**src/rtl/mul_share_sched_if.sv**
```systemverilog
// ============================================================================
// Module      : mul_share_sched_if
// Description : Request/response channel bundle for the shared-multiplier
//               scheduler. Adds req_acc when MULSCHED_ACC_EN is defined.
// Revision    : 1.0 - initial release
// ============================================================================
`default_nettype none

interface mul_share_sched_if #(
    parameter int NREQ = 4,
    parameter int WA   = 6,
    parameter int WB   = 5,
    parameter int WR   = 16
);
    localparam int IDW = (NREQ > 1) ? $clog2(NREQ) : 1;

    logic [NREQ-1:0]    req_valid;
    logic [NREQ-1:0]    req_ready;
    logic [NREQ*WA-1:0] req_a;
    logic [NREQ*WB-1:0] req_b;
`ifdef MULSCHED_ACC_EN
    logic [NREQ-1:0]    req_acc;
`endif
    logic               rsp_valid;
    logic               rsp_ready;
    logic [IDW-1:0]     rsp_id;
    logic [WR-1:0]      rsp_data;

    modport master (
`ifdef MULSCHED_ACC_EN
        output req_acc,
`endif
        output req_valid, req_a, req_b, rsp_ready,
        input  req_ready, rsp_valid, rsp_id, rsp_data
    );

    modport slave (
`ifdef MULSCHED_ACC_EN
        input  req_acc,
`endif
        input  req_valid, req_a, req_b, rsp_ready,
        output req_ready, rsp_valid, rsp_id, rsp_data
    );
endinterface

`default_nettype wire

```
**src/rtl/mul_share_sched.sv**
```systemverilog
// ============================================================================
// Module      : mul_share_sched
// Description : Round-robin scheduler sharing one multiplier datapath among
//               NREQ requesters; optional accumulate mode via MULSCHED_ACC_EN.
// Revision    : 1.0 - initial release
// ============================================================================
`default_nettype none

module mul_share_sched #(
    parameter int NREQ   = 4,
    parameter int WA     = 6,
    parameter int WB     = 5,
    parameter int WR     = 16,
    parameter int DP_LAT = 1
) (
    input  wire logic          clk,
    input  wire logic          rst_n,
    mul_share_sched_if.slave   bus,
    output logic [WA-1:0]      dp_a,
    output logic [WB-1:0]      dp_b,
    input  wire logic [WR-1:0] dp_res,
    output logic               busy
);
    localparam int IDW = (NREQ > 1) ? $clog2(NREQ) : 1;

    typedef enum logic [1:0] {
        IDLE = 2'd0,
        WAIT = 2'd1,
        RESP = 2'd2
    } state_t;

    state_t         state;
    state_t         state_nxt;
    logic [IDW-1:0] ptr;
    logic [IDW-1:0] gid;
    logic [IDW-1:0] gsel;
    logic [1:0]     cnt;
    logic           found;
    logic           accept;
    logic           capture;
    logic           release_op;
    logic           rsp_valid_q;
    logic [IDW-1:0] rsp_id_q;
    logic [WR-1:0]  rsp_data_q;
    logic [WR-1:0]  result;

    // Rotating priority search starting at ptr
    always_comb begin
        found = 1'b0;
        gsel  = '0;
        for (int k = 0; k < NREQ; k++) begin
            if (!found && bus.req_valid[(int'(ptr) + k) % NREQ]) begin
                found = 1'b1;
                gsel  = IDW'((int'(ptr) + k) % NREQ);
            end
        end
    end

    always_comb begin
        state_nxt  = state;
        accept     = 1'b0;
        capture    = 1'b0;
        release_op = 1'b0;
        case (state)
            IDLE: begin
                if (found) begin
                    accept    = 1'b1;
                    state_nxt = WAIT;
                end
            end
            WAIT: begin
                if (cnt == 2'd0) begin
                    capture   = 1'b1;
                    state_nxt = RESP;
                end
            end
            RESP: begin
                if (bus.rsp_ready) begin
                    release_op = 1'b1;
                    state_nxt  = IDLE;
                end
            end
            default: state_nxt = IDLE;
        endcase
    end

    always_comb begin
        bus.req_ready = '0;
        if (accept) bus.req_ready[gsel] = 1'b1;
    end

`ifdef MULSCHED_ACC_EN
    logic [WR-1:0] acc [NREQ];
    logic          acc_sel;

    assign result = acc_sel ? (acc[gid] + dp_res) : dp_res;

    always_ff @(posedge clk or negedge rst_n) begin
        if (!rst_n) begin
            acc_sel <= 1'b0;
            for (int i = 0; i < NREQ; i++) acc[i] <= '0;
        end else begin
            if (accept)  acc_sel  <= bus.req_acc[gsel];
            if (capture) acc[gid] <= result;
        end
    end
`else
    assign result = dp_res;
`endif

    always_ff @(posedge clk or negedge rst_n) begin
        if (!rst_n) begin
            state       <= IDLE;
            ptr         <= '0;
            gid         <= '0;
            cnt         <= '0;
            dp_a        <= '0;
            dp_b        <= '0;
            rsp_valid_q <= 1'b0;
            rsp_id_q    <= '0;
            rsp_data_q  <= '0;
        end else begin
            state <= state_nxt;
            if (accept) begin
                dp_a <= bus.req_a[int'(gsel)*WA +: WA];
                dp_b <= bus.req_b[int'(gsel)*WB +: WB];
                gid  <= gsel;
                cnt  <= 2'(DP_LAT);
            end
            if (state == WAIT && cnt != 2'd0) cnt <= cnt - 2'd1;
            if (capture) begin
                rsp_data_q  <= result;
                rsp_id_q    <= gid;
                rsp_valid_q <= 1'b1;
            end
            if (release_op) begin
                rsp_valid_q <= 1'b0;
                ptr         <= (int'(gid) == NREQ - 1) ? '0 : gid + IDW'(1);
            end
        end
    end

    assign bus.rsp_valid = rsp_valid_q;
    assign bus.rsp_id    = rsp_id_q;
    assign bus.rsp_data  = rsp_data_q;
    assign busy          = (state != IDLE);

endmodule

`default_nettype wire
```
**src/flat_wrapper.sv**
```systemverilog
// flat-port wrapper written by rule: the top's interface ports become plain ports
module mul_share_sched_flat 
#(
    parameter int NREQ   = 4,
    parameter int WA     = 6,
    parameter int WB     = 5,
    parameter int WR     = 16,
    parameter int DP_LAT = 1
)
  (clk, rst_n, dp_a, dp_b, dp_res, busy, bus_req_valid, bus_req_a, bus_req_b, bus_rsp_ready, bus_req_ready, bus_rsp_valid, bus_rsp_id, bus_rsp_data);
  mul_share_sched_if #(.NREQ(NREQ), .WA(WA), .WB(WB), .WR(WR)) bus_i ();
  input  wire logic clk;
  input  wire logic rst_n;
  output logic [WA-1:0] dp_a;
  output logic [WB-1:0] dp_b;
  input  wire logic [WR-1:0] dp_res;
  output logic busy;
  input wire logic [$bits(bus_i.req_valid)-1:0] bus_req_valid;
  input wire logic [$bits(bus_i.req_a)-1:0] bus_req_a;
  input wire logic [$bits(bus_i.req_b)-1:0] bus_req_b;
  input wire logic [$bits(bus_i.rsp_ready)-1:0] bus_rsp_ready;
  output wire logic [$bits(bus_i.req_ready)-1:0] bus_req_ready;
  output wire logic [$bits(bus_i.rsp_valid)-1:0] bus_rsp_valid;
  output wire logic [$bits(bus_i.rsp_id)-1:0] bus_rsp_id;
  output wire logic [$bits(bus_i.rsp_data)-1:0] bus_rsp_data;
  assign bus_i.req_valid = bus_req_valid;
  assign bus_i.req_a = bus_req_a;
  assign bus_i.req_b = bus_req_b;
  assign bus_i.rsp_ready = bus_rsp_ready;
  assign bus_req_ready = bus_i.req_ready;
  assign bus_rsp_valid = bus_i.rsp_valid;
  assign bus_rsp_id = bus_i.rsp_id;
  assign bus_rsp_data = bus_i.rsp_data;
  mul_share_sched #(.NREQ(NREQ), .WA(WA), .WB(WB), .WR(WR), .DP_LAT(DP_LAT)) u_core (.clk(clk), .rst_n(rst_n), .bus(bus_i), .dp_a(dp_a), .dp_b(dp_b), .dp_res(dp_res), .busy(busy));
endmodule
```
**config.mk**
```make
export PLATFORM = ihp-sg13g2
export DESIGN_NAME = mul_share_sched_flat
export DESIGN_NICKNAME = d
export VERILOG_FILES = /design/src/rtl/mul_share_sched_if.sv /design/src/rtl/mul_share_sched.sv /design/src/flat_wrapper.sv
export SDC_FILE = /design/constraint.sdc
export NUM_CORES = 1
export LEC_CHECK = 0
export BUFFER_PORTS_ARGS = -buffer_cell sg13g2_buf_2
export CELL_PAD_IN_SITES_DETAIL_PLACEMENT = 1
export CELL_PAD_IN_SITES_GLOBAL_PLACEMENT = 1
export CORE_AREA = 24 24 142 116
export DETAILED_ROUTE_END_ITERATION = 16
export DIE_AREA = 0 0 166 140
export GPL_TIMING_DRIVEN = 0
export MAX_ROUTING_LAYER = Metal4
export PLACE_DENSITY = 0.76
export SYNTH_ARGS = -nofsm -noshare
export SYNTH_HDL_FRONTEND = slang
export SYNTH_SLANG_ARGS = --single-unit
```
**constraint.sdc**
```tcl
create_clock -name clk -period 1.5 [get_ports clk]
set_input_delay 0.075 -clock clk [delete_from_list [all_inputs] [get_ports clk]]
set_output_delay 0.075 -clock clk [all_outputs]
set_load 0.05 [all_outputs]
```
**ihp-sg13g2_excerpts/config.mk**
```make
# Some lines of ihp-sg13g2/config.mk
# A value set with ?= is a default, which the design's own settings replace.
export DONT_USE_CELLS += \
sg13g2_lgcp_1 \
sg13g2_sighold \
sg13g2_slgcp_1 \
sg13g2_dfrbp_2
export IO_PLACER_V ?= Metal2
export IO_PLACER_H ?= Metal3
export CORE_MARGIN ?= 17.5
export PLACE_DENSITY ?= 0.65
export MIN_ROUTING_LAYER    ?= Metal2
export MAX_ROUTING_LAYER    ?= Metal5
```
**ihp-sg13g2_excerpts/tech.lef**
```lef
# Some lines of ihp-sg13g2/lef/sg13g2_tech.lef
LAYER Metal1
  TYPE ROUTING ;
  DIRECTION HORIZONTAL ;
  PITCH 0.42 ;
  WIDTH 0.16 ;
END Metal1
LAYER Metal2
  TYPE ROUTING ;
  DIRECTION VERTICAL ;
  PITCH 0.48 ;
  WIDTH 0.20 ;
END Metal2
LAYER Metal3
  TYPE ROUTING ;
  DIRECTION HORIZONTAL ;
  PITCH 0.42 ;
  WIDTH 0.20 ;
END Metal3
LAYER Metal4
  TYPE ROUTING ;
  DIRECTION VERTICAL ;
  PITCH 0.48 ;
  WIDTH 0.20 ;
END Metal4
LAYER Metal5
  TYPE ROUTING ;
  DIRECTION HORIZONTAL ;
  PITCH 0.42 ;
  WIDTH 0.20 ;
END Metal5
# Some lines of ihp-sg13g2/lef/sg13g2_stdcell.lef
SITE CoreSite
  CLASS CORE ;
  SIZE 0.48 BY 3.78 ;
END CoreSite
```
**ihp-sg13g2_excerpts/setRC.tcl**
```tcl
# Some lines of ihp-sg13g2/setRC.tcl
# kohm/um and pF/um, for estimates until the routed wires are extracted.
set_layer_rc -layer Metal2 -resistance 2.53519E-03 -capacitance 1.69121E-04
set_layer_rc -layer Metal3 -resistance 1.54329E-03 -capacitance 1.82832E-04
set_layer_rc -layer Metal4 -resistance 6.31424E-04 -capacitance 1.66454E-04
set_layer_rc -layer Metal5 -resistance 6.84051E-04 -capacitance 8.57431E-05
set_wire_rc -signal -resistance 2.07259E-03 -capacitance 1.73072E-04
set_wire_rc -clock -resistance 2.48603E-03 -capacitance 1.44812E-04
```
**ihp-sg13g2_excerpts/cells.lib**
```liberty
/* Parts of the Liberty data used for synthesis and timing (excerpt, values as in the source).
   Cells: for some kinds of gate, the type with the most total area after synthesis of run 1. It
   also covers part of the worst setup path after layout of run 1. Delay tables are given for some
   arcs of that path. Other cells, attributes and tables are omitted. */
/* ihp-sg13g2/lib/sg13g2_stdcell_typ_1p20V_25C.lib */
library (sg13g2_stdcell_typ_1p20V_25C) {
  delay_model : table_lookup;
  capacitive_load_unit (1,pf);
  leakage_power_unit : "1pW";
  time_unit : "1ns";
  voltage_unit : "1V";
  nom_temperature : 25;
  nom_voltage : 1.2;
  operating_conditions (sg13g2_stdcell_typ_1p20V_25C) {
    process : 1;
    temperature : 25;
    voltage : 1.2;
  }
  lu_table_template (TIMING_DELAY_7x7ds1) {
    variable_1 : input_net_transition;
    variable_2 : total_output_net_capacitance;
  }
  cell (sg13g2_buf_8) {
    area : 23.5872;
    pin (X) {
      direction : "output";
      function : "A";
      timing () {
        related_pin : "A";
        timing_sense : positive_unate;
        timing_type : combinational;
        cell_rise (TIMING_DELAY_7x7ds1) {
          index_1 ("0.0186, 0.0966, 0.174, 0.3294, 0.6408, 1.263, 2.5074");
          index_2 ("0.001, 0.1872, 0.312, 0.5184, 0.864, 1.44, 2.4");
          values ( \
            "0.0558704, 0.128711, 0.172578, 0.244419, 0.365035, 0.565099, 0.898737", \
            "0.0936785, 0.167695, 0.211413, 0.283443, 0.403843, 0.604508, 0.938082", \
            "0.118276, 0.194256, 0.23788, 0.309986, 0.430223, 0.630608, 0.964049", \
            "0.153844, 0.234287, 0.277558, 0.348997, 0.468887, 0.668695, 1.00243", \
            "0.202884, 0.292883, 0.335451, 0.406911, 0.526009, 0.725633, 1.05896", \
            "0.269509, 0.377137, 0.419155, 0.489546, 0.608051, 0.806617, 1.13888", \
            "0.359444, 0.487487, 0.536873, 0.606497, 0.725066, 0.923544, 1.25452" \
          );
        }
      }
    }
    pin (A) {
      direction : "input";
      capacitance : 0.00856578;
    }
  }
  cell (sg13g2_dfrbpq_1) {
    area : 48.9888;
    cell_leakage_power : 510.516;
    pin (Q) {
      direction : "output";
      function : "IQ";
    }
    pin (CLK) {
      direction : "input";
      capacitance : 0.00276968;
    }
    pin (D) {
      direction : "input";
      capacitance : 0.00141962;
    }
    pin (RESET_B) {
      direction : "input";
      capacitance : 0.00508666;
    }
    ff (IQ,IQN) {
      clear : "RESET_B'";
      clocked_on : "CLK";
      next_state : "D";
    }
  }
  cell (sg13g2_mux2_1) {
    area : 18.144;
    cell_leakage_power : 246.339;
    pin (X) {
      direction : "output";
      function : "(!S*A0)+(S*A1)";
    }
    pin (A0) {
      direction : "input";
      capacitance : 0.00278055;
    }
    pin (A1) {
      direction : "input";
      capacitance : 0.00288461;
    }
    pin (S) {
      direction : "input";
      capacitance : 0.00505031;
    }
  }
  cell (sg13g2_o21ai_1) {
    area : 9.072;
    cell_leakage_power : 126.64;
    pin (Y) {
      direction : "output";
      function : "!((A1+A2)*B1)";
    }
    pin (A1) {
      direction : "input";
      capacitance : 0.00337155;
    }
    pin (A2) {
      direction : "input";
      capacitance : 0.0033406;
    }
    pin (B1) {
      direction : "input";
      capacitance : 0.00320963;
    }
  }
  cell (sg13g2_or2_1) {
    area : 9.072;
    pin (X) {
      direction : "output";
      function : "(A+B)";
      timing () {
        related_pin : "A";
        timing_sense : positive_unate;
        timing_type : combinational;
        cell_fall (TIMING_DELAY_7x7ds1) {
          index_1 ("0.0186, 0.0966, 0.174, 0.3294, 0.6408, 1.263, 2.5074");
          index_2 ("0.001, 0.0234, 0.039, 0.0648, 0.108, 0.18, 0.3");
          values ( \
            "0.0927283, 0.157376, 0.193404, 0.251186, 0.347438, 0.507274, 0.773598", \
            "0.122088, 0.187558, 0.223618, 0.281505, 0.377676, 0.537585, 0.803749", \
            "0.142595, 0.209748, 0.246085, 0.304107, 0.400403, 0.56034, 0.826462", \
            "0.172335, 0.242905, 0.279786, 0.338107, 0.434607, 0.594686, 0.861024", \
            "0.213307, 0.291009, 0.328787, 0.387454, 0.484162, 0.64445, 0.910705", \
            "0.26711, 0.357022, 0.396859, 0.456482, 0.553222, 0.713341, 0.979829", \
            "0.336375, 0.446058, 0.490839, 0.553883, 0.653295, 0.813734, 1.08136" \
          );
        }
      }
    }
    pin (A) {
      direction : "input";
      capacitance : 0.00246875;
    }
    pin (B) {
      direction : "input";
      capacitance : 0.00229712;
    }
  }
}
```
### The excerpt's cells in the synthesized netlist of run 1

Instances and area
* dfrbpq_1: number 38, area 1861.6 sq um
* mux2_1: number 17, area 308.4 sq um
* o21ai_1: number 30, area 272.2 sq um
* buf_8: number 2, area 47.2 sq um
* or2_1: number 4, area 36.3 sq um
* types not in the excerpt (22): number 125, area 1248.3 sq um
* total: number 216, area 3774.0 sq um

### Cell delays on the worst setup path of the routed design of run 1

Loads are pin plus wire capacitance. Wire resistance can move a delay away from a plain table lookup.

* kind: flip-flop to output port
* clock arrival at the launching flip-flop: 0.2285 ns

Arcs
* dfrbpq_2: timing arc CLK to Q, transitions rise to fall, input wire delay 0.0000 ns, input slew 0.0425 ns, fanout 4, load 0.0160 pF, cell delay 0.1987 ns
* or2_1: timing arc A to X, transitions fall to fall, input wire delay 0.0002 ns, input slew 0.0374 ns, fanout 3, load 0.0131 pF, cell delay 0.1348 ns
* or2_1: timing arc A to X, transitions fall to fall, input wire delay 0.0002 ns, input slew 0.0566 ns, fanout 2, load 0.0198 pF, cell delay 0.1615 ns
* buf_8: timing arc A to X, transitions fall to fall, input wire delay 0.0003 ns, input slew 0.0780 ns, fanout 8, load 0.0533 pF, cell delay 0.1097 ns
* buf_8: timing arc A to X, transitions fall to fall, input wire delay 0.0008 ns, input slew 0.0358 ns, fanout 3, load 0.0197 pF, cell delay 0.0778 ns
* buf_8: timing arc A to X, transitions fall to fall, input wire delay 0.0002 ns, input slew 0.0232 ns, fanout 8, load 0.0447 pF, cell delay 0.0803 ns
* a21o_2: timing arc B1 to X, transitions fall to fall, input wire delay 0.0008 ns, input slew 0.0312 ns, fanout 2, load 0.0202 pF, cell delay 0.1536 ns
* nor2_2: timing arc A to Y, transitions fall to rise, input wire delay 0.0003 ns, input slew 0.0550 ns, fanout 1, load 0.0128 pF, cell delay 0.0872 ns
* buf_8: timing arc A to X, transitions rise to rise, input wire delay 0.0002 ns, input slew 0.0724 ns, fanout 1, load 0.0549 pF, cell delay 0.1028 ns

* data arrival time: 1.3387 ns
* data required time: 1.4250 ns
* slack: 0.0863 ns

==> results.py, run 1 <==
metrics = {
    "status": {
        "status": "completed",
    },
    "sta": {
        "drv_fanout": 0,
        "fmax_mhz": 707,
        "finalWorstSetupSlack_ns": 0.0863,
        "worst_pin_slew_ns": 0.258,
        "setup_violations": 0,
        "period_share": 0.942,
        "hold_viol_final": 0,
        "finalCriticalPeriod_ns": 1.41,
        "skew_ns": 0.00322,
        "whs_ns": 0.0402,
        "slew_viol_final": 0,
        "max_slew_margin": 0.897,
        "fin_tns_setup_ns": 0,
    },
    "global_routing": {
        "grt_pass1_vias": 2385,
        "grt_max_degree": 9,
        "grt_usage": 0.0912,
        "grt_remaining_overflow": 0,
        "antenna_found_initial": 0,
        "grt_pass1_wl_mm": 16.8,
    },
    "synth": {
        "synth_seq_cells": 38,
        "yosysSeqAreaShare": 0.493,
        "ys_types": 27,
        "synth_top_area_share": 0.493,
        "synth_comb_area_leader": "simple AND/OR/NAND/NOR gates",
        "synth_compound_area_frac": 0.161,
        "muxShareOfSynthArea": 0.0817,
        "synth.top_cells.by_area": "dfrbpq_1 (49%), mux2_1 (8.2%), o21ai_1 (7.2%), nand3_1 (5.5%), a221oi_1 (4.2%)",
        "synthFlopType": "dfrbpq_1",
        "syn_inst": 216,
        "syn-num-nets": 283,
        "synth_area_sq_um": 3770,
        "synth.avg_cell_area_sq_um": 17.5,
        "yosys.area_share.simple": 0.205,
        "yosysTopAreaCell": "dfrbpq_1",
        "yosysWarningCount": 1,
        "synth_xor_area_frac": 0.00385,
    },
    "placement": {
        "dp_slack_ns": -0.0348,
        "port_buffers": 101,
        "routabilityCongestion": 0.723,
        "hpwlAfterDp_mm": 9.35,
    },
    "final_layout": {
        "utilization": 0.508,
        "num-nets-final": 425,
        "multi_input_area_sq_um": 1720,
        "num_antenna_cells": 0,
        "area_delta_synth_final_pct": 37.5,
        "mostFrequentLayoutCells": "buf_2 (112), dfrbpq_1 (34), o21ai_1 (30)",
        "drive_above_1_share": 0.402,
        "layout_commonest_cell": "buf_2",
        "regArea_sq_um": 1870,
        "fillerInstances": 716,
    },
    "power_and_ir_drop": {
        "switching_power_mw": 1.93,
        "leakagePower_nw": 314,
        "peakVddDrop_mv": 16.1,
        "clkPwrFrac": 0.087,
        "p_seq_frac": 0.419,
        "p_sw_frac": 0.367,
        "p_int_mw": 3.33,
        "power_frac_comb": 0.493,
        "p_total_mw": 5.26,
        "p_per_area_nw_per_um2": 1010,
    },
    "routing": {
        "dr.first_iter.drc_count": 114,
        "postRouteWirelength_mm": 11.3,
        "route.metal3.wl_mm": 5.86,
        "wire_per_inst_um": 31.7,
        "highest_layer": "Metal4",
        "drt_first_pass_iters": 4,
        "metal4WireLength_um": 188,
        "vias": 2110,
        "drtAntennaViolNets": 0,
        "wl_metal2_mm": 5.28,
        "drcViolationCount": 0,
        "via_per_inst": 5.89,
    },
    "clocking": {
        "htreeDepth": 3,
        "cts_buffers": 9,
        "cts.sinks": 38,
        "clock_latency_ns": 0.23,
        "cts_buffer_depth": 2,
        "cts_root_buf": "buf_4",
        "cts_tree": "built",
        "clk_pin_slew_ns": 0.04,
    },
    "die": {
        "die_h_um": 140,
        "n_tap_cell": 0,
        "ioPinCount": 102,
        "initial_core_util": 0.369,
        "design.die.area_sq_um": 23200,
        "die_x_um": 166,
        "row_count": 23,
        "core_area_sq_um": 10200,
    },
    "setup_path": {
        "cp_data_arrival_time_ns": 1.34,
        "worstPathRequired_ns": 1.42,
        "start_kind": "flop",
        "cp-end-kind": "primary output",
        "critPathKind": "reg -> out",
        "cp_max_fo": 8,
    },
    "worst_hold_path": {
        "hp-class": "in -> reg",
    },
    "run": {
        "maxCapViolations": 0,
    },
}
synthesized netlist by cell type, types with 4 or more instances:
library cell / n
a21oi_1: 12
nand2b_1: 5
a21o_1: 4
buf_2: 12
or2_1: 4
dfrbpq_1: 38
and2_1: 13
nand2_1: 8
nand3b_1: 4
o21ai_1: 30
or3_1: 11
nor2_1: 6
buf_1: 4
a221oi_1: 11
mux2_1: 17
nand3_1: 23
kinds of logic after synthesis:
family	Yosys count
buf+inv	21
mux	17
flops	38
simple gates	81
xor+xnor	1
compound gates	58
registers in the layout, indices dropped and copies added, names as in the netlist:
signal,count
u_core.cnt,2
u_core.ptr,2
u_core.bus.rsp_id,2
u_core.dp_b,5
u_core.bus.rsp_data,16
u_core.dp_a,6
u_core.bus.rsp_valid,1
u_core.gid,2
u_core.state,2
worst paths after layout:
| path | slack (ns) | end | from | depth (start not counted) |
|---|---|---|---|---|
| worst max-delay path | 0.09 | bus_req_ready[0] | u_core.state[0]$_DFFE_PN0P_ | 8 |
| worst min-delay path | 0.04 | u_core.bus.rsp_data[6]$_DFFE_PN0P_ | dp_res[6] | 2 |
| worst max register to register | 0.16 | u_core.dp_b[3]$_DFFE_PN0P_ | u_core.ptr[1]$_DFFE_PN0P_ | 8 |
| worst min register to register | 0.29 | u_core.bus.rsp_valid$_DFFE_PN0P_ | u_core.bus.rsp_valid$_DFFE_PN0P_ | 2 |
| max in group asynchronous | 0.78 | u_core.bus.rsp_data[0]$_DFFE_PN0P_ | rst_n | 4 |
| min in group asynchronous | 0.16 | u_core.dp_b[4]$_DFFE_PN0P_ | rst_n | 2 |
power by group through the flow:
stage                     combinational, mW  clock (mW)  sequential (mW)
after floorplan                        1.08           0             2.80
after global placement                 2.35           0             2.20
after detailed placement               2.45           0             2.22
after CTS                              2.53       0.472             2.21
after global routing                   2.79       0.517             2.25
final                                  2.60       0.460             2.21
timing repair:
action,4_1_cts,5_1_grt
endpoints found under the hold margin,1,0
setup buffers,2,7
setup endpoints to repair,11,4
gates cloned,0,0
pin swaps,1,6
hold buffers,1,0
gates resized for setup,15,17
layout make-up:
| cell class | instances | area share |
|---|---|---|
| clock buffers | 9 | 0.0252 |
| multi-input cells | 157 | 0.332 |
| flip-flops and latches | 38 | 0.360 |
| plain buffers | 17 | 0.0350 |
| repair buffers | 133 | 0.244 |
| clock inverters | 2 | 0.00210 |
| inverters | 2 | 0.00210 |
critical path: stages (launching register included):
cell      delay [ns]
dfrbpq_2        0.20
or2_1           0.13
or2_1           0.16
buf_8           0.11
buf_8           0.08
buf_8           0.08
a21o_2          0.15
nor2_2          0.09
buf_8           0.10
routing by layer:
| metal | GRT usage | vias up |
|---|---|---|
| Metal5 | - | - |
| Metal1 | - | 1097 |
| Metal3 | 0.120 | 25 |
| Metal2 | 0.144 | 988 |
| Metal4 | 0 | 0 |
per-stage QoR:
stage / instances / area [sq um]
5_1_grt: 358 / 5190
4_1_cts: 353 / 5080
3_3_place_gp: 317 / 4690
2_1_floorplan: 216 / 3770
6_report: 358 / 5190
3_5_place_dp: 339 / 4850
(Power assumes the default switching activity.)
==> run 2: changes to the inputs <==
ABC_AREA = 1   (was not set)
CORE_AREA = 24 24 143 117   (was 24 24 142 116)
DIE_AREA = 0 0 167 141   (was 0 0 166 140)
PLACE_DENSITY = 0.78   (was 0.76)
SLEW_MARGIN = 20   (was not set)
==> results.py, run 2 <==
metrics = {
    "status": {
        "status": "finished with violations",
        "violations": "negative setup slack",
    },
    "die": {
        "ioPinCount": 102,
        "n_tap_cell": 0,
        "core_area_sq_um": 10300,
        "initial_core_util": 0.374,
        "die_h_um": 141,
        "die_x_um": 167,
        "design.die.area_sq_um": 23500,
        "row_count": 23,
    },
    "routing": {
        "via_per_inst": 5.46,
        "drcViolationCount": 0,
        "highest_layer": "Metal4",
        "drt_first_pass_iters": 4,
        "postRouteWirelength_mm": 12.1,
        "wl_metal2_mm": 5.98,
        "dr.first_iter.drc_count": 88,
        "metal4WireLength_um": 125,
        "wire_per_inst_um": 29.0,
        "drtAntennaViolNets": 0,
        "vias": 2267,
        "route.metal3.wl_mm": 5.94,
    },
    "setup_path": {
        "worstPathCellList": "buf_8 -> inv_8 -> buf_16 -> nand2_2 -> nand2_2 -> inv_1 -> nand2_2 -> nand3_1 -> nand3_1 -> buf_8 -> buf_16 -> nand2_2 -> nor2_2 -> buf_8",
        "cp_max_fo": 8,
        "start_kind": "flop",
        "cpMostUsedCell": "nand2_2",
        "r2r_setup_slack_ns": -0.14,
        "cp_data_arrival_time_ns": 1.59,
        "crit_path_max_incr_delay_ns": 0.20,
        "r2r_end": "u_core.dp_a[0]$_DFFE_PN0P_",
        "ff2ff_path_depth": 16,
        "critPathKind": "reg -> out",
        "r2r_start": "u_core.ptr[0]$_DFFE_PN0P_",
        "worstPathRequired_ns": 1.42,
        "cp_slowest_cell": "dfrbpq_2",
        "cp-end-kind": "primary output",
    },
    "placement": {
        "dp_slack_ns": -0.554,
        "routabilityCongestion": 0.736,
        "hpwlAfterDp_mm": 9.31,
        "port_buffers": 101,
        "placedInstanceArea_sq_um": 4890,
    },
    "clocking": {
        "cts_buffer_depth": 2,
        "cts_buffers": 9,
        "clk_pin_slew_ns": 0.04,
        "cts_tree": "built",
        "cts_root_buf": "buf_4",
        "clock_latency_ns": 0.23,
        "cts.sinks": 38,
        "htreeDepth": 3,
    },
    "final_layout": {
        "num_antenna_cells": 0,
        "num-nets-final": 482,
        "largest_reg_flops": 16,
        "drive_above_1_share": 0.388,
        "utilization": 0.542,
        "mostFrequentLayoutCells": "buf_2 (104), nand2_1 (40), nand3_1 (37), dfrbpq_1 (37), buf_1 (36)",
        "area_delta_synth_final_pct": 45.1,
        "stdcell_area_sq_um": 5590,
        "layout_commonest_cell": "buf_2",
    },
    "worst_hold_path": {
        "holdPathStages": 2,
        "hp-class": "in -> reg",
        "hp-start": "dp_res[0]",
        "holdPathEnd": "u_core.bus.rsp_data[0]$_DFFE_PN0P_",
    },
    "run": {
        "maxCapViolations": 0,
    },
    "sta": {
        "skew_ns": 0.00525,
        "fmax_mhz": 600,
        "whs_ns": 0.0416,
        "grt_setup_unrepaired": "true",
        "period_share": 1.11,
        "setup_violations": 15,
        "finalCriticalPeriod_ns": 1.67,
        "hold_viol_final": 0,
        "drv_fanout": 0,
        "max_slew_margin": 0.869,
        "finalWorstSetupSlack_ns": -0.167,
        "slew_viol_final": 0,
        "worst_pin_slew_ns": 0.328,
    },
    "synth": {
        "synth.avg_cell_area_sq_um": 14.9,
        "yosysSeqAreaShare": 0.483,
        "synthFlopType": "dfrbpq_1",
        "synth_area_sq_um": 3850,
        "syn_inst": 258,
        "synth_seq_cells": 38,
        "yosys-top-cells-count": "nand2_1 (47), dfrbpq_1 (38), nor2_1 (38)",
        "synth.top_cells.by_area": "dfrbpq_1 (48%), nand2_1 (8.9%), nand3_1 (8.7%), mux2_1 (7.5%), nor2_1 (7.2%)",
        "ys_types": 23,
        "synth_top_area_share": 0.483,
        "synth.most_common_cell": "nand2_1",
        "yosysTopAreaCell": "dfrbpq_1",
        "syn-num-nets": 325,
        "yosysWarningCount": 1,
    },
    "global_routing": {
        "grt_remaining_overflow": 0,
        "grt_usage": 0.0922,
        "grt_max_degree": 9,
        "grt_pass1_vias": 2489,
        "grt_pass1_wl_mm": 17.4,
        "antenna_found_initial": 0,
    },
}
## run 2: how the worst max path moves through the flow
stage	end	startpoint	slack [ns]
2_1_floorplan	bus_req_ready[0]	u_core.state[0]$_DFFE_PN0P_	0.13
3_3_place_gp	bus_req_ready[2]	u_core.ptr[0]$_DFFE_PN0P_	-0.02
3_5_place_dp	bus_req_ready[2]	u_core.ptr[0]$_DFFE_PN0P_	-0.55
4_1_cts	bus_req_ready[2]	u_core.ptr[0]$_DFFE_PN0P_	-0.07
5_1_grt	bus_req_ready[2]	u_core.ptr[0]$_DFFE_PN0P_	-0.28
6_report	bus_req_ready[2]	u_core.ptr[0]$_DFFE_PN0P_	-0.17
## run 2: per-stage QoR
step / TNS, ns / cells
final: -1.89 / 415
after floorplan: 0 / 258
after global placement: -0.0178 / 359
after detailed placement: -7.06 / 376
after CTS: -0.308 / 403
after global routing: -3.59 / 415
## run 2: cell type report
class	count	area, sq um
clock inverters	2	10.9
fillers	730	4720
flip-flops and latches	38	1860
inverters	15	99.8
clock buffers	9	131
repair buffers	148	1510
plain buffers	8	96.2
multi-input cells	195	1880
## run 2: cells by family (layout without fill, tap and decap cells)
kind of cell | count (synthesis) | after routing | share of synthesized area
simple gates | 157 | 157 | 0.334
flops | 38 | 38 | 0.483
buf+inv | 25 | 182 | 0.0485
mux | 16 | 16 | 0.0754
compound gates | 19 | 19 | 0.0471
xor+xnor | 3 | 3 | 0.0113
## run 2: worst max-delay path, delay by kind of cell, from the launching register on
kind,cells,cell delay (ns)
simple gates,7,0.64
buf+inv,7,0.52
flops,1,0.20
## run 2: layer usage
| layer | GRT usage | vias to the layer above |
|---|---|---|
| Metal5 | - | - |
| Metal4 | 0 | 0 |
| Metal3 | 0.118 | 21 |
| Metal2 | 0.151 | 1060 |
| Metal1 | - | 1186 |
## run 2: what timing repair did
action                                  4_1_cts  5_1_grt
hold buffers                                  0        0
resized for setup                            51       15
setup buffers                                17       14
endpoints found under the setup margin       19       17
hold endpoints to repair                      0        0
pin swaps                                     7        8
Power of run 2 is left out: the tool's default activity adds up to more than one toggle a clock period on the data nets, which glitch-free logic cannot reach.
==> run 3: changes to the inputs <==
CAP_MARGIN = 30   (was not set)
CORE_AREA = 24 24 128 131   (was 24 24 143 117)
DIE_AREA = 0 0 152 155   (was 0 0 167 141)
PLACE_DENSITY = 0.77   (was 0.78)
==> results.py, run 3 (same netlist as run 2, synthesis figures left out) <==
metrics = {
    "placement": {
        "placedInstanceArea_sq_um": 4900,
        "dp_cells": 377,
        "hpwlAfterDp_mm": 9.23,
        "routabilityCongestion": 0.715,
        "port_buffers": 101,
    },
    "global_routing": {
        "grt_pass1_vias": 2524,
        "grt_pass1_wl_mm": 18.0,
        "grt_remaining_overflow": 0,
        "grt_max_degree": 9,
        "antenna_found_initial": 0,
        "grt_usage": 0.0948,
    },
    "setup_path": {
        "critPathKind": "reg -> out",
        "r2r_end": "u_core.dp_b[3]$_DFFE_PN0P_",
        "worstPathRequired_ns": 1.42,
        "cp_max_fo": 7,
        "ff2ff_path_depth": 14,
        "r2r_start": "u_core.ptr[0]$_DFFE_PN0P_",
        "cp_data_arrival_time_ns": 1.66,
        "cp-end-kind": "primary output",
        "r2r_setup_slack_ns": -0.20,
        "start_kind": "flop",
    },
    "routing": {
        "drtAntennaViolNets": 0,
        "wire_per_inst_um": 28.9,
        "via_per_inst": 5.34,
        "drcViolationCount": 0,
        "dr.first_iter.drc_count": 110,
        "vias": 2264,
        "postRouteWirelength_mm": 12.2,
        "drt_first_pass_iters": 4,
    },
    "die": {
        "ioPinCount": 102,
        "row_count": 27,
        "die_h_um": 155,
        "die_x_um": 152,
        "initial_core_util": 0.364,
        "n_tap_cell": 0,
        "core_area_sq_um": 10600,
        "design.die.area_sq_um": 23600,
    },
    "final_layout": {
        "mostFrequentLayoutCells": "buf_2 (107), buf_1 (38), nand3_1 (37)",
        "drive_above_1_share": 0.439,
        "largest_reg_flops": 16,
        "stdcell_area_sq_um": 5800,
        "num_antenna_cells": 0,
        "num-nets-final": 491,
        "area_delta_synth_final_pct": 50.4,
        "instances_no_fill": 424,
        "layout_commonest_cell": "buf_2",
    },
    "sta": {
        "worst_pin_slew_ns": 0.279,
        "skew_ns": 0.00716,
        "hold_viol_final": 0,
        "drv_fanout": 0,
        "grt_setup_unrepaired": "true",
        "finalWorstSetupSlack_ns": -0.232,
        "fmax_mhz": 577,
        "whs_ns": 0.0467,
        "slew_viol_final": 0,
        "period_share": 1.15,
        "finalCriticalPeriod_ns": 1.73,
        "fin_tns_setup_ns": -2.36,
        "max_slew_margin": 0.889,
        "setup_violations": 15,
    },
    "worst_hold_path": {
        "holdPathEnd": "u_core.bus.rsp_data[2]$_DFFE_PN0P_",
        "hp-class": "in -> reg",
        "holdPathStages": 2,
        "hp-start": "dp_res[2]",
    },
    "clocking": {
        "htreeDepth": 3,
        "cts.sinks": 38,
        "cts_tree": "built",
        "cts_buffer_depth": 2,
        "clock_latency_ns": 0.23,
        "cts_buffers": 9,
        "cts_root_buf": "buf_4",
        "ctsHoldBuffers": 0,
        "clk_pin_slew_ns": 0.04,
    },
    "run": {
        "maxCapViolations": 0,
    },
    "status": {
        "status": "finished with violations",
        "violations": "negative setup slack",
    },
}
## run 3: changes by cell type in the layout (fill, tap and decap cells not counted), sizes merged
cell  before  now
buf      165  174
## run 3: routing by layer
metal	up-vias	routed length [um]	GRT usage
Metal2	1033	6510	0.166
Metal4	0	135	0
Metal1	1206	-	-
Metal3	25	5600	0.112
Metal5	-	0	-
## run 3: worst max-delay path by stage
stage                                start                to  depth (start not counted)
3_3_place_gp     u_core.ptr[0]$_DFFE_PN0P_  bus_req_ready[2]                         12
3_5_place_dp     u_core.ptr[0]$_DFFE_PN0P_  bus_req_ready[3]                         15
4_1_cts          u_core.ptr[0]$_DFFE_PN0P_  bus_req_ready[3]                         14
6_report         u_core.ptr[0]$_DFFE_PN0P_  bus_req_ready[3]                         11
2_1_floorplan  u_core.state[0]$_DFFE_PN0P_  bus_req_ready[0]                          6
5_1_grt          u_core.ptr[0]$_DFFE_PN0P_  bus_req_ready[3]                         11
## run 3: repair_timing
action                     in CTS  in global routing
pin swaps                      11                 13
gates resized for setup        64                 34
gates cloned                    0                  0
setup buffers                  23                 21
setup endpoints to repair      19                 17
## run 3: stage by stage
stage	util	setup WS, ns
after floorplan	-	0.126
after global placement	0.451	-0.0145
after detailed placement	0.463	-0.603
after CTS	0.523	-0.0824
after global routing	0.548	-0.340
final	0.548	-0.232
## run 3: layout make-up
| type | instances | area [sq um] |
|---|---|---|
| clock buffers | 9 | 131 |
| plain buffers | 8 | 111 |
| repair buffers | 157 | 1630 |
| multi-input cells | 195 | 1940 |
| inverters | 15 | 102 |
| flip-flops and latches | 38 | 1870 |
| clock inverters | 2 | 10.9 |
| fillers | 754 | 4790 |
## run 3: critical path, cell delays in order, from the launching register on
cell,delay (ns)
dfrbpq_2,0.20
buf_8,0.09
buf_8,0.07
xnor2_1,0.12
buf_2,0.12
nand4_1,0.19
nand3_1,0.16
buf_8,0.12
buf_16,0.07
nand2_2,0.08
nor2_2,0.10
buf_8,0.11
Power of run 3 is left out for the same reason.
